**config.mk**
```make
export PLATFORM = asap7
export DESIGN_NAME = led_pattern_driver
export DESIGN_NICKNAME = d
export VERILOG_FILES = /design/src/rtl/led_pattern_driver.sv
export SDC_FILE = /design/constraint.sdc
export NUM_CORES = 1
export LEC_CHECK = 0
export BUFFER_PORTS_ARGS = -buffer_cell BUFx2_ASAP7_75t_R
export CORE_MARGIN = 2
export CORE_UTILIZATION = 25
export CORNER = TC
export CTS_CLUSTER_DIAMETER = 30
export DETAILED_ROUTE_END_ITERATION = 10
export GPL_TIMING_DRIVEN = 0
export SLEW_MARGIN = 30
export SYNTH_ARGS = -nofsm -noshare
export SYNTH_HDL_FRONTEND = slang
export SYNTH_SLANG_ARGS = --single-unit
```
**constraint.sdc**
```tcl
# times in ps, capacitances in fF
create_clock -name clk_raw -period 750 [get_ports clk_raw]
set_clock_uncertainty 5 [all_clocks]
set_input_delay 75 -clock clk_raw [delete_from_list [all_inputs] [get_ports clk_raw]]
set_output_delay 75 -clock clk_raw [all_outputs]
set_load 10 [all_outputs]
```
**src/rtl/led_pattern_driver.sv**
```systemverilog
// led_pattern_driver
//   Multi-channel user-LED driver. A debounced push-button press moves the
//   mode FSM through OFF -> ON -> BLINK -> CHASE (-> BREATHE) -> OFF. All LED
//   drives come straight from flops.
//
//   Build option: define LED_BREATHE_EN to add the PWM BREATHE mode after
//   CHASE. Without it no PWM logic exists and PWM_BITS is unused.
//
// Ports
//   clk_raw  in   internal configuration oscillator clock
//   rst_n    in   async-assert active-low reset (release already synchronised)
//   btn_pin  in   raw push-button, active-high, asynchronous to clk_raw
//   led_pin  out  [N_LED-1:0] LED drives, active-high, registered
module led_pattern_driver #(
  parameter int CLK_HZ       = 100_000_000,
  parameter int N_LED        = 2,
  parameter int BLINK_HZ     = 10,
  parameter int DEBOUNCE_CYC = 1_000_000,
  parameter int PWM_BITS     = 8
) (
  input  logic             clk_raw,
  input  logic             rst_n,
  input  logic             btn_pin,
  output logic [N_LED-1:0] led_pin
);

  localparam int HALF_CYC = CLK_HZ / (2 * BLINK_HZ);
  localparam int DIV_W    = $clog2(HALF_CYC);
  localparam int DB_W     = $clog2(DEBOUNCE_CYC);
  localparam int IDX_W    = (N_LED > 1) ? $clog2(N_LED) : 1;

  localparam logic [DIV_W-1:0] DIV_LAST = DIV_W'(HALF_CYC - 1);
  localparam logic [DB_W-1:0]  DB_LAST  = DB_W'(DEBOUNCE_CYC - 1);
  localparam logic [IDX_W-1:0] IDX_LAST = IDX_W'(N_LED - 1);

  if (N_LED < 1 || HALF_CYC < 2 || DEBOUNCE_CYC < 2 || PWM_BITS < 1) begin : g_param_check
    $error("led_pattern_driver: illegal parameter combination");
  end

`ifdef LED_BREATHE_EN
  typedef enum logic [2:0] {M_OFF, M_ON, M_BLINK, M_CHASE, M_BREATHE} mode_t;
`else
  typedef enum logic [2:0] {M_OFF, M_ON, M_BLINK, M_CHASE} mode_t;
`endif

  // ---------------------------------------------------------------- sync
  logic sync_q;
  logic btn_s;

  always_ff @(posedge clk_raw or negedge rst_n) begin
    if (!rst_n) begin
      sync_q <= 1'b0;
      btn_s  <= 1'b0;
    end else begin
      sync_q <= btn_pin;
      btn_s  <= sync_q;
    end
  end

  // ------------------------------------------------------------ debounce
  logic            db_level;
  logic            db_level_q;
  logic [DB_W-1:0] db_cnt;
  logic            press;

  always_ff @(posedge clk_raw or negedge rst_n) begin
    if (!rst_n) begin
      db_level   <= 1'b0;
      db_level_q <= 1'b0;
      db_cnt     <= '0;
    end else begin
      db_level_q <= db_level;
      if (btn_s == db_level) begin
        db_cnt <= '0;
      end else if (db_cnt == DB_LAST) begin
        db_level <= ~db_level;
        db_cnt   <= '0;
      end else begin
        db_cnt <= db_cnt + DB_W'(1);
      end
    end
  end

  // Rising edge of the accepted level only; releases are silent.
  assign press = db_level & ~db_level_q;

  // ---------------------------------------------------------------- FSM
  mode_t mode;
  mode_t mode_next;
  logic  mode_chg;

  always_ff @(posedge clk_raw or negedge rst_n) begin
    if (!rst_n) mode <= M_OFF;
    else        mode <= mode_next;
  end

  always_comb begin
    mode_next = mode;
    if (press) begin
      case (mode)
        M_OFF:     mode_next = M_ON;
        M_ON:      mode_next = M_BLINK;
        M_BLINK:   mode_next = M_CHASE;
`ifdef LED_BREATHE_EN
        M_CHASE:   mode_next = M_BREATHE;
`endif
        default:   mode_next = M_OFF;
      endcase
    end
  end

  assign mode_chg = (mode_next != mode);

  // --------------------------------------------------------- step state
  logic [DIV_W-1:0] div_cnt;
  logic             tick;
  logic             phase;
  logic [IDX_W-1:0] idx;

  assign tick = (div_cnt == DIV_LAST);

  // A mode change restarts the step state and overrides a coincident tick.
  always_ff @(posedge clk_raw or negedge rst_n) begin
    if (!rst_n) begin
      div_cnt <= '0;
      phase   <= 1'b0;
      idx     <= '0;
    end else if (mode_chg) begin
      div_cnt <= '0;
      phase   <= 1'b0;
      idx     <= '0;
    end else begin
      div_cnt <= tick ? '0 : div_cnt + DIV_W'(1);
      if (tick && mode == M_BLINK) phase <= ~phase;
      if (tick && mode == M_CHASE) idx <= (idx == IDX_LAST) ? '0 : idx + IDX_W'(1);
    end
  end

`ifdef LED_BREATHE_EN
  // ---------------------------------------------------------------- PWM
  logic [PWM_BITS-1:0] pwm_cnt;
  logic [PWM_BITS-1:0] duty;
  logic                ramp_down;

  // Duty is a triangle: it turns around at both ends instead of wrapping.
  always_ff @(posedge clk_raw or negedge rst_n) begin
    if (!rst_n) begin
      pwm_cnt   <= '0;
      duty      <= '0;
      ramp_down <= 1'b0;
    end else begin
      pwm_cnt <= pwm_cnt + PWM_BITS'(1);
      if (mode_chg) begin
        duty      <= '0;
        ramp_down <= 1'b0;
      end else if (tick && mode == M_BREATHE) begin
        if (!ramp_down) begin
          if (duty == '1) begin
            duty      <= duty - PWM_BITS'(1);
            ramp_down <= 1'b1;
          end else begin
            duty <= duty + PWM_BITS'(1);
          end
        end else begin
          if (duty == '0) begin
            duty      <= duty + PWM_BITS'(1);
            ramp_down <= 1'b0;
          end else begin
            duty <= duty - PWM_BITS'(1);
          end
        end
      end
    end
  end
`endif

  // --------------------------------------------------------- LED output
  logic [N_LED-1:0] led_next;

  always_comb begin
    led_next = '0;
    case (mode)
      M_ON:      led_next = '1;
      M_BLINK:   led_next = {N_LED{~phase}};
      M_CHASE: begin
        for (int unsigned i = 0; i < N_LED; i++) begin
          led_next[i] = (idx == IDX_W'(i));
        end
      end
`ifdef LED_BREATHE_EN
      M_BREATHE: led_next = {N_LED{pwm_cnt < duty}};
`endif
      default:   led_next = '0;
    endcase
  end

  always_ff @(posedge clk_raw or negedge rst_n) begin
    if (!rst_n) led_pin <= '0;
    else        led_pin <= led_next;
  end

endmodule

```
==> impl_metrics.py, run 1 <==
metrics = {
    "timing": {
        "setup_tns_ps": 0,
        "rsz0062_at_grt": "false",
        "setup_viol": 0,
        "period_needed_ps": 348,
        "hold_ws_ps": 5.85,
        "fmax_ghz": 2.87,
        "slew_headroom_pct": 72.1,
        "worst_pin_slew_ps": 89.3,
        "period_share_pct": 46.4,
        "final-max-slew-violation-count": 0,
        "final_hold_viol_count": 0,
    },
    "flow_run": {
        "maxCapViolations": 0,
    },
    "route": {
        "drt-m2-wl_um": 249,
        "viasPerCell": 6.00,
        "dr_wl_m3_um": 290,
        "vias": 2383,
        "finalWirelength_um": 593,
        "drc": 0,
        "wl_m4_um": 40,
        "drt_pass1_iterations": 2,
        "drtIter0Drc": 91,
        "wire_per_inst_um": 1.49,
        "postRouteAntennaNets": 0,
    },
    "critical_path": {
        "worstSetupPathType": "reg2reg",
        "cp_data_arrival_time_ps": 386,
        "critPathCaptureType": "register",
        "crit_path_start_kind": "register",
        "worstPathRequired_ps": 788,
        "critPathMaxFanout": 7,
    },
    "layout": {
        "area_growth_pct": 17.0,
        "antenna_cells": 0,
        "multi_input_area_sq_um": 16.5,
        "final_cell_mix": "54 x DFFASRHQNx1, 54 x TIEHIx1, 31 x AND3x1, 22 x NAND2x1, 16 x OR3x1",
        "drive_above_1_share_pct": 19.5,
        "fillers": 671,
        "fin_util_pct": 29.9,
        "fin_area_sq_um": 44.6,
        "final_nets": 309,
        "seq_area_sq_um": 20.5,
    },
    "global_routing": {
        "grt_pass1_vias": 2171,
        "grt_pass1_wl_um": 1020,
        "grt_max_degree": 22,
        "grt_usage_pct": 2.85,
        "grt_overflow": 0,
    },
    "power_and_ir_drop": {
        "switching_share_pct": 33.1,
        "pwr-share-comb_pct": 6.5,
        "finalPower_uw": 97.9,
        "irDropWorstVdd_mv": 0.664,
        "leakagePower_nw": 29.9,
        "seqPwrFrac_pct": 50.7,
        "p_int_uw": 65.5,
        "clkPwrFrac_pct": 42.9,
        "powerDensity_nw_per_um2": 2200,
        "netSwitchingPower_uw": 32.4,
    },
    "synth": {
        "ys_async_sr_fraction_pct": 100,
        "yosysUniqueCellTypes": 26,
        "yosysSeqAreaShare_pct": 53.8,
        "synthesis.area_sq_um": 38.1,
        "synth_flop_cell": "DFFASRHQNx1",
        "ys_warn_count": 1,
        "synth-seq-cells": 54,
        "synthCells": 240,
        "synth.avg_cell_area_sq_um": 0.159,
    },
    "worst_hold_path": {
        "worstHoldPathType": "in2reg",
    },
    "cts": {
        "hold_buffers": 0,
        "clock_latency_ps": 60,
        "cts_max_level": 2,
        "cts_tree": "done",
        "clkSinkCount": 54,
        "cts_resized": 0,
        "cts_buffers": 5,
        "ctsRootBufferMaster": "BUFx4",
        "path_clk_slew_ps": 30,
        "clockBufferDepth": 2,
        "cts_setup_buffers": 0,
    },
    "placed_design": {
        "place_area_sq_um": 43.8,
        "portBuffers": 4,
        "post-dp-hpwl_um": 420,
        "gp_congestion": 0.542,
    },
    "floorplan": {
        "die-area_sq_um": 267,
        "core_sq_um": 149,
        "ioPinCount": 5,
        "fp.dieH_um": 16.3,
        "rows": 45,
        "start_util_pct": 25.6,
        "die_w_um": 16.3,
    },
    "run_status": {
        "status": "complete, no violations",
    },
}
power by group through the flow:
stage | clock network (mW) | registers [mW] | logic (mW)
after floorplan | 0 | 0.0513 | 0.00354
after global placement | 0 | 0.0514 | 0.00550
after detailed placement | 0 | 0.0514 | 0.00635
after CTS | 0.0431 | 0.0496 | 0.00636
after global routing | 0.0457 | 0.0496 | 0.00691
final | 0.0420 | 0.0496 | 0.00633
Yosys cell counts, types with 3 or more instances:
library cell / count / area (sq um)
OR4x1: 14 / 1.43
OR3x1: 16 / 1.40
INVx1: 15 / 0.656
AND3x2: 4 / 0.408
XOR2x2: 8 / 1.28
AND5x1: 4 / 0.467
OR2x2: 7 / 0.612
AND4x1: 5 / 0.510
BUFx2: 3 / 0.219
AO21x1: 4 / 0.350
AND3x1: 31 / 2.71
NAND2x1: 22 / 1.92
OR5x1: 3 / 0.350
DFFASRHQNx1: 54 / 20.5
OA21x2: 7 / 0.714
OAI21x1: 11 / 1.28
AND2x2: 13 / 1.14
NOR2x1: 7 / 0.612
critical path, cell delays in order, from the launching register on:
cell and delay (ps):
DFFASRHQNx1 79, OR5x1 51, BUFx3 26, OR4x1 55, OR5x1 58, XOR2x2 38
AND2x4 18
sequential cells by signal, summed over array words and instances, names as in the netlist:
register and cells:
mode 3, div_cnt 23, idx 1, db_level 1, btn_s 1, sync_q 1, db_cnt 20, led_pin 2
db_level_q 1, phase 1
through the flow:
| step | setup WS, ps | cells |
|---|---|---|
| finish | 402 | 397 |
| detailed placement | 408 | 389 |
| global route | 392 | 397 |
| CTS | 401 | 397 |
| global placement | 410 | 387 |
| floorplan | 420 | 293 |
logic make-up (layout without fill, tap and decap cells):
| logic type | count (synthesis) | after routing | share of synthesized area (%) |
|---|---|---|---|
| DFF | 54 | 54 | 53.8 |
| and+or+nand+nor | 131 | 131 | 32.3 |
| other | 1 | 54 | 0.115 |
| buffers and inverters | 20 | 34 | 2.76 |
| xor gates and xnor gates | 10 | 10 | 4.29 |
| AOI/OAI and AO/OA | 24 | 24 | 6.78 |
final timing paths:
| check | from | to | slack (ps) | cells after the start |
|---|---|---|---|---|
| worst max-delay path | db_cnt[0]$_DFF_PN0_ | db_cnt[17]$_DFF_PN0_ | 402 | 6 |
| worst min-delay path | btn_pin | sync_q$_DFF_PN0_ | 6 | 1 |
| worst min register to register | sync_q$_DFF_PN0_ | btn_s$_DFF_PN0_ | 44 | 1 |
| worst max register to register | db_cnt[0]$_DFF_PN0_ | db_cnt[17]$_DFF_PN0_ | 402 | 6 |
| min in group asynchronous | rst_n | div_cnt[0]$_DFF_PN0_ | 13 | 1 |
| max in group asynchronous | rst_n | db_cnt[15]$_DFF_PN0_ | 621 | 3 |
per-layer routing:
metal / vias up / GRT usage (%) / part of all wire [%]
M1: 911 / - / -
M2: 1368 / 6.75 / 42
M3: 96 / 5.40 / 49
M4: 8 / 0.769 / 6.7
M5: 0 / 0.947 / 2.0
M6: 0 / 0 / 0
M7: - / 0 / 0
cell type report:
| class | instances | share of cell area, % |
|---|---|---|
| tap | 90 | 5.89 |
| timing repair buffer | 6 | 1.77 |
| clock inverter | 2 | 0.360 |
| buffer | 5 | 0.884 |
| sequential | 54 | 45.9 |
| inverter | 15 | 1.47 |
| multi-input combinational | 165 | 37.1 |
| clock buffer | 6 | 1.31 |
| tie | 54 | 5.30 |
Note: power is estimated with default switching activity, not from simulation.
==> run 2, diff against run 1 <==
- clock period: 750 -> 348 ps (I/O delays scaled with it)
==> impl_metrics.py, run 2 (synthesis gave the netlist of run 1 again) <==
metrics = {
    "power_and_ir_drop": {
        "seqPwrFrac_pct": 49.9,
        "irDropWorstVdd_mv": 1.43,
        "switching_share_pct": 33.0,
        "netSwitchingPower_uw": 70.5,
        "leakagePower_nw": 30.7,
        "clkPwrFrac_pct": 42.3,
        "pwr-share-comb_pct": 7.8,
        "powerDensity_nw_per_um2": 4720,
        "p_int_uw": 143,
        "finalPower_uw": 214,
    },
    "timing": {
        "period_needed_ps": 338,
        "rsz0062_at_grt": "false",
        "period_share_pct": 97.2,
        "setup_tns_ps": 0,
        "fin_ws_ps": 9.60,
        "setup_viol": 0,
        "final-max-slew-violation-count": 0,
        "worst_pin_slew_ps": 88.5,
        "slew_headroom_pct": 72.3,
        "fmax_ghz": 2.96,
        "final_hold_viol_count": 0,
    },
    "critical_path": {
        "worst_r2r_path_depth": 6,
        "critPathCaptureType": "register",
        "cpPeakStageDelay_ps": 80,
        "critPathMaxFanout": 7,
        "worstSetupPathType": "reg2reg",
        "path_cells": "OR5x1, BUFx3, OR3x1, OR4x1, XOR2x2, AND2x2",
        "worstPathRequired_ps": 387,
        "ff2ff_setup_slack_ps": 10,
        "cp_slowest_cell": "DFFASRHQNx1",
        "r2r-start": "div_cnt[0]$_DFF_PN0_",
        "crit_path_start_kind": "register",
        "r2r_end": "div_cnt[18]$_DFF_PN0_",
        "cp_num_buf_inv": 1,
        "critical_path.top_delay_family": "simple AND/OR/NAND/NOR gates",
        "cp_data_arrival_time_ps": 377,
    },
    "route": {
        "viasPerCell": 5.94,
        "drtIter0Drc": 106,
        "wire_per_inst_um": 1.48,
        "postRouteAntennaNets": 0,
        "drt_pass1_iterations": 2,
        "finalWirelength_um": 601,
        "vias": 2410,
        "drc": 0,
    },
    "worst_hold_path": {
        "worstHoldPathType": "in2async",
    },
    "global_routing": {
        "grt_usage_pct": 2.87,
        "grt_pass1_vias": 2205,
        "grt_overflow": 0,
        "grt_max_degree": 22,
        "grt_pass1_wl_um": 1030,
    },
    "cts": {
        "path_clk_slew_ps": 30,
        "cts_resized": 0,
        "clockBufferDepth": 2,
        "ctsRootBufferMaster": "BUFx4",
        "cts_tree": "done",
        "cts_buffers": 5,
        "cts_max_level": 2,
        "clkSinkCount": 54,
        "clock_latency_ps": 60,
    },
    "layout": {
        "fin_util_pct": 30.4,
        "antenna_cells": 0,
        "top_register": "div_cnt",
        "drive_above_1_share_pct": 21.8,
        "largest_reg_flops": 23,
        "fin_cells": 406,
        "final_nets": 318,
        "final_cell_mix": "54 x DFFASRHQNx1, 54 x TIEHIx1, 31 x AND3x1, 22 x NAND2x1, 16 x OR3x1",
        "reg.largest.list": "div_cnt x23, db_cnt x20, mode x3",
        "area_growth_pct": 18.8,
    },
    "placed_design": {
        "portBuffers": 4,
        "gp_congestion": 0.542,
        "dp_cells": 389,
        "pre_cts_ws_ps": 6.04,
        "post-dp-hpwl_um": 420,
    },
    "flow_run": {
        "maxCapViolations": 0,
    },
    "floorplan": {
        "core_sq_um": 149,
        "rows": 45,
        "ioPinCount": 5,
        "fp.dieH_um": 16.3,
        "die-area_sq_um": 267,
        "die_w_um": 16.3,
        "start_util_pct": 25.6,
    },
    "run_status": {
        "status": "complete, no violations",
    },
}
## run 2: cell types whose count changed in the layout (fill, tap and decap cells not counted), sizes merged
cell | previous run | this run
BUF | 17 | 26
## run 2: metal layers
| layer | wire length [um] | track usage [%] | part of all wire [%] | vias up |
|---|---|---|---|---|
| M7 | 0 | 0 | 0 | - |
| M3 | 294 | 5.47 | 49 | 89 |
| M1 | - | - | - | 929 |
| M4 | 37 | 0.740 | 6.2 | 8 |
| M6 | 0 | 0 | 0 | 0 |
| M5 | 13 | 0.962 | 2.2 | 0 |
| M2 | 256 | 6.81 | 43 | 1384 |
## run 2: cell type report
cell class                 count  area [sq um]
buffer                         5         0.394
clock buffer                   6         0.583
clock inverter                 2         0.160
fill                         672           104
inverter                      15         0.656
multi-input combinational    165          16.5
sequential                    54          20.5
tap                           90          2.62
tie                           54          2.36
timing repair buffer          15          1.49
## run 2: power by group through the flow
stage / clock network [mW] / registers, mW / logic, mW
after floorplan: 0 / 0.111 / 0.00760
after global placement: 0 / 0.111 / 0.0118
after detailed placement: 0 / 0.111 / 0.0137
after CTS: 0.0929 / 0.107 / 0.0154
after global routing: 0.0987 / 0.106 / 0.0181
final: 0.0904 / 0.107 / 0.0167
## run 2: worst max path at each step
stage                         start                     to  slack [ps]  cells past startpoint
2_1_floorplan   db_cnt[0]$_DFF_PN0_   db_cnt[17]$_DFF_PN0_          18                      6
3_3_place_gp    db_cnt[0]$_DFF_PN0_   db_cnt[17]$_DFF_PN0_           8                      6
3_5_place_dp    db_cnt[0]$_DFF_PN0_   db_cnt[17]$_DFF_PN0_           6                      6
4_1_cts         db_cnt[1]$_DFF_PN0_   db_cnt[17]$_DFF_PN0_           6                      6
5_1_grt        div_cnt[0]$_DFF_PN0_  div_cnt[18]$_DFF_PN0_           2                      6
6_report       div_cnt[0]$_DFF_PN0_  div_cnt[18]$_DFF_PN0_          10                      6
## run 2: worst min-delay path, cell delays in order
cell and delay, ps:
BUFx2 13, BUFx2 15, BUFx2 20, BUFx12f 21
## run 2: what timing repair did
action,CTS,global route
setup buffers,1,2
hold buffers,6,0
setup endpoints to repair,1,1
cloned,0,0
hold endpoints to repair,18,0
## run 2: through the flow
stage	instance area, sq um	hold WS (ps)
after floorplan	40.4	8.64
after global placement	43.3	35.4
after detailed placement	43.8	35.5
after CTS	45.1	7.70
after global routing	45.3	3.58
final	45.3	8.12
==> run 3, diff against run 2 <==
- clock period: 348 -> 440 ps (I/O delays scaled with it)
==> impl_metrics.py, run 3 (synthesis gave the netlist of run 1 again) <==
metrics = {
    "run_status": {
        "status": "complete, no violations",
    },
    "global_routing": {
        "grt_pass1_vias": 2198,
        "m2_usage_pct": 6.83,
        "grt_max_degree": 22,
        "busiest_layer": "M2",
        "grt_usage_pct": 2.88,
        "grtUsagem3_pct": 5.50,
        "grt_overflow": 0,
        "grt_pass1_wl_um": 1030,
        "grtUsagem4_pct": 0.740,
    },
    "route": {
        "vias": 2404,
        "postRouteAntennaNets": 0,
        "drt_pass1_iterations": 4,
        "wire_per_inst_um": 1.49,
        "drc": 0,
        "drtIter0Drc": 95,
        "finalWirelength_um": 599,
        "viasPerCell": 5.98,
    },
    "critical_path": {
        "path_cells": "OR5x1, BUFx3, OR4x1, OR5x1, XOR2x2, AND2x4",
        "cpMostUsedCell": "OR5x1",
        "cp_num_buf_inv": 1,
        "critical_path.top_delay_family": "simple AND/OR/NAND/NOR gates",
        "worst_r2r_path_depth": 6,
        "worstPathRequired_ps": 478,
        "critPathMaxFanout": 7,
        "crit_path_start_kind": "register",
        "critPathCaptureType": "register",
        "cp_data_arrival_time_ps": 386,
        "r2r-start": "db_cnt[0]$_DFF_PN0_",
        "r2r_end": "db_cnt[17]$_DFF_PN0_",
        "worstSetupPathType": "reg2reg",
        "cp_slowest_cell": "DFFASRHQNx1",
        "ff2ff_setup_slack_ps": 92,
        "cpPeakStageDelay_ps": 79,
    },
    "placed_design": {
        "post-dp-hpwl_um": 420,
        "place_area_sq_um": 43.8,
        "gp_congestion": 0.542,
        "portBuffers": 4,
    },
    "flow_run": {
        "maxCapViolations": 0,
    },
    "worst_hold_path": {
        "hold_depth": 3,
        "worstHoldStart": "btn_pin",
        "worstHoldPathType": "in2reg",
        "holdPathEnd": "sync_q$_DFF_PN0_",
    },
    "floorplan": {
        "start_util_pct": 25.6,
        "fp.dieH_um": 16.3,
        "core_sq_um": 149,
        "rows": 45,
        "ioPinCount": 5,
        "die-area_sq_um": 267,
        "die_w_um": 16.3,
    },
    "timing": {
        "worst_pin_slew_ps": 88.6,
        "slew_headroom_pct": 72.3,
        "hold_ws_ps": 8.65,
        "final-max-slew-violation-count": 0,
        "period_share_pct": 79.1,
        "period_needed_ps": 348,
        "rsz0062_at_grt": "false",
        "setup_viol": 0,
        "fmax_ghz": 2.87,
        "final_hold_viol_count": 0,
        "setup_tns_ps": 0,
    },
    "cts": {
        "cts_setup_buffers": 0,
        "clock_latency_ps": 60,
        "cts_max_level": 2,
        "path_clk_slew_ps": 30,
        "cts_tree": "done",
        "cts_buffers": 5,
        "clkSinkCount": 54,
        "clockBufferDepth": 2,
        "ctsRootBufferMaster": "BUFx4",
    },
    "power_and_ir_drop": {
        "irDropWorstVdd_mv": 1.13,
        "powerDensity_nw_per_um2": 3740,
        "leakagePower_nw": 30.2,
    },
    "layout": {
        "final_nets": 314,
        "top_register": "div_cnt",
        "drive_above_1_share_pct": 20.8,
        "area_growth_pct": 18.0,
        "largest_reg_flops": 23,
        "final_cell_mix": "54 x DFFASRHQNx1, 54 x TIEHIx1, 31 x AND3x1, 22 x NAND2x1, 16 x OR3x1",
        "antenna_cells": 0,
        "fin_area_sq_um": 44.9,
        "fin_util_pct": 30.2,
        "reg.largest.list": "div_cnt x23, db_cnt x20, mode x3",
    },
}
## run 3: cell count changes in the layout (fill, tap and decap cells not counted), sizes merged
cell,before,now
BUF,26,22
## run 3: repair_timing
| item | CTS | global route |
|---|---|---|
| hold buffers | 5 | 0 |
| hold endpoints to repair | 18 | 0 |
| resized for setup | 0 | 0 |
## run 3: power breakdown
part	internal [mW]	leakage, nW	switching, mW
combinational	0.00358	21.4	0.00794
clock	0.0251	0.844	0.0466
sequential	0.0836	7.91	0.00102
## run 3: cell type report
type	instances	area (sq um)
buffer	5	0.394
clock buffer	6	0.583
clock inverter	2	0.160
fill	675	104
inverter	15	0.656
multi-input combinational	165	16.5
sequential	54	20.5
tap	90	2.62
tie	54	2.36
timing repair buffer	11	1.15
## run 3: worst max-delay path by stage
stage	cells after the start	start	to
CTS	6	db_cnt[0]$_DFF_PN0_	db_cnt[17]$_DFF_PN0_
global route	6	db_cnt[0]$_DFF_PN0_	db_cnt[17]$_DFF_PN0_
floorplan	6	db_cnt[0]$_DFF_PN0_	db_cnt[17]$_DFF_PN0_
detailed placement	6	db_cnt[0]$_DFF_PN0_	db_cnt[17]$_DFF_PN0_
finish	6	db_cnt[0]$_DFF_PN0_	db_cnt[17]$_DFF_PN0_
global placement	6	db_cnt[0]$_DFF_PN0_	db_cnt[17]$_DFF_PN0_
## run 3: worst register-to-register path, delay by kind of cell, from the launching register on
family        cells  stage delay [ps]
simple gates      4              183
flops             1               79
xor+xnor          1               38
buf+inv           1               27
## run 3: through the flow
step           worst slack, ps  instances  total power, mW
3_3_place_gp               100        387           0.0969
6_report                  91.8        402            0.168
2_1_floorplan              110        293           0.0935
3_5_place_dp              98.0        389           0.0983
4_1_cts                   90.7        402            0.170
5_1_grt                   82.0        402            0.175
## run 3: per-layer routing
| layer | routed length [um] | part of all wire, % | vias up |
|---|---|---|---|
| M4 | 37 | 6.2 | 9 |
| M2 | 254 | 42 | 1387 |
| M3 | 293 | 49 | 87 |
| M7 | 0 | 0 | - |
| M1 | - | - | 921 |
| M5 | 13 | 2.2 | 0 |
| M6 | 0 | 0 | 0 |
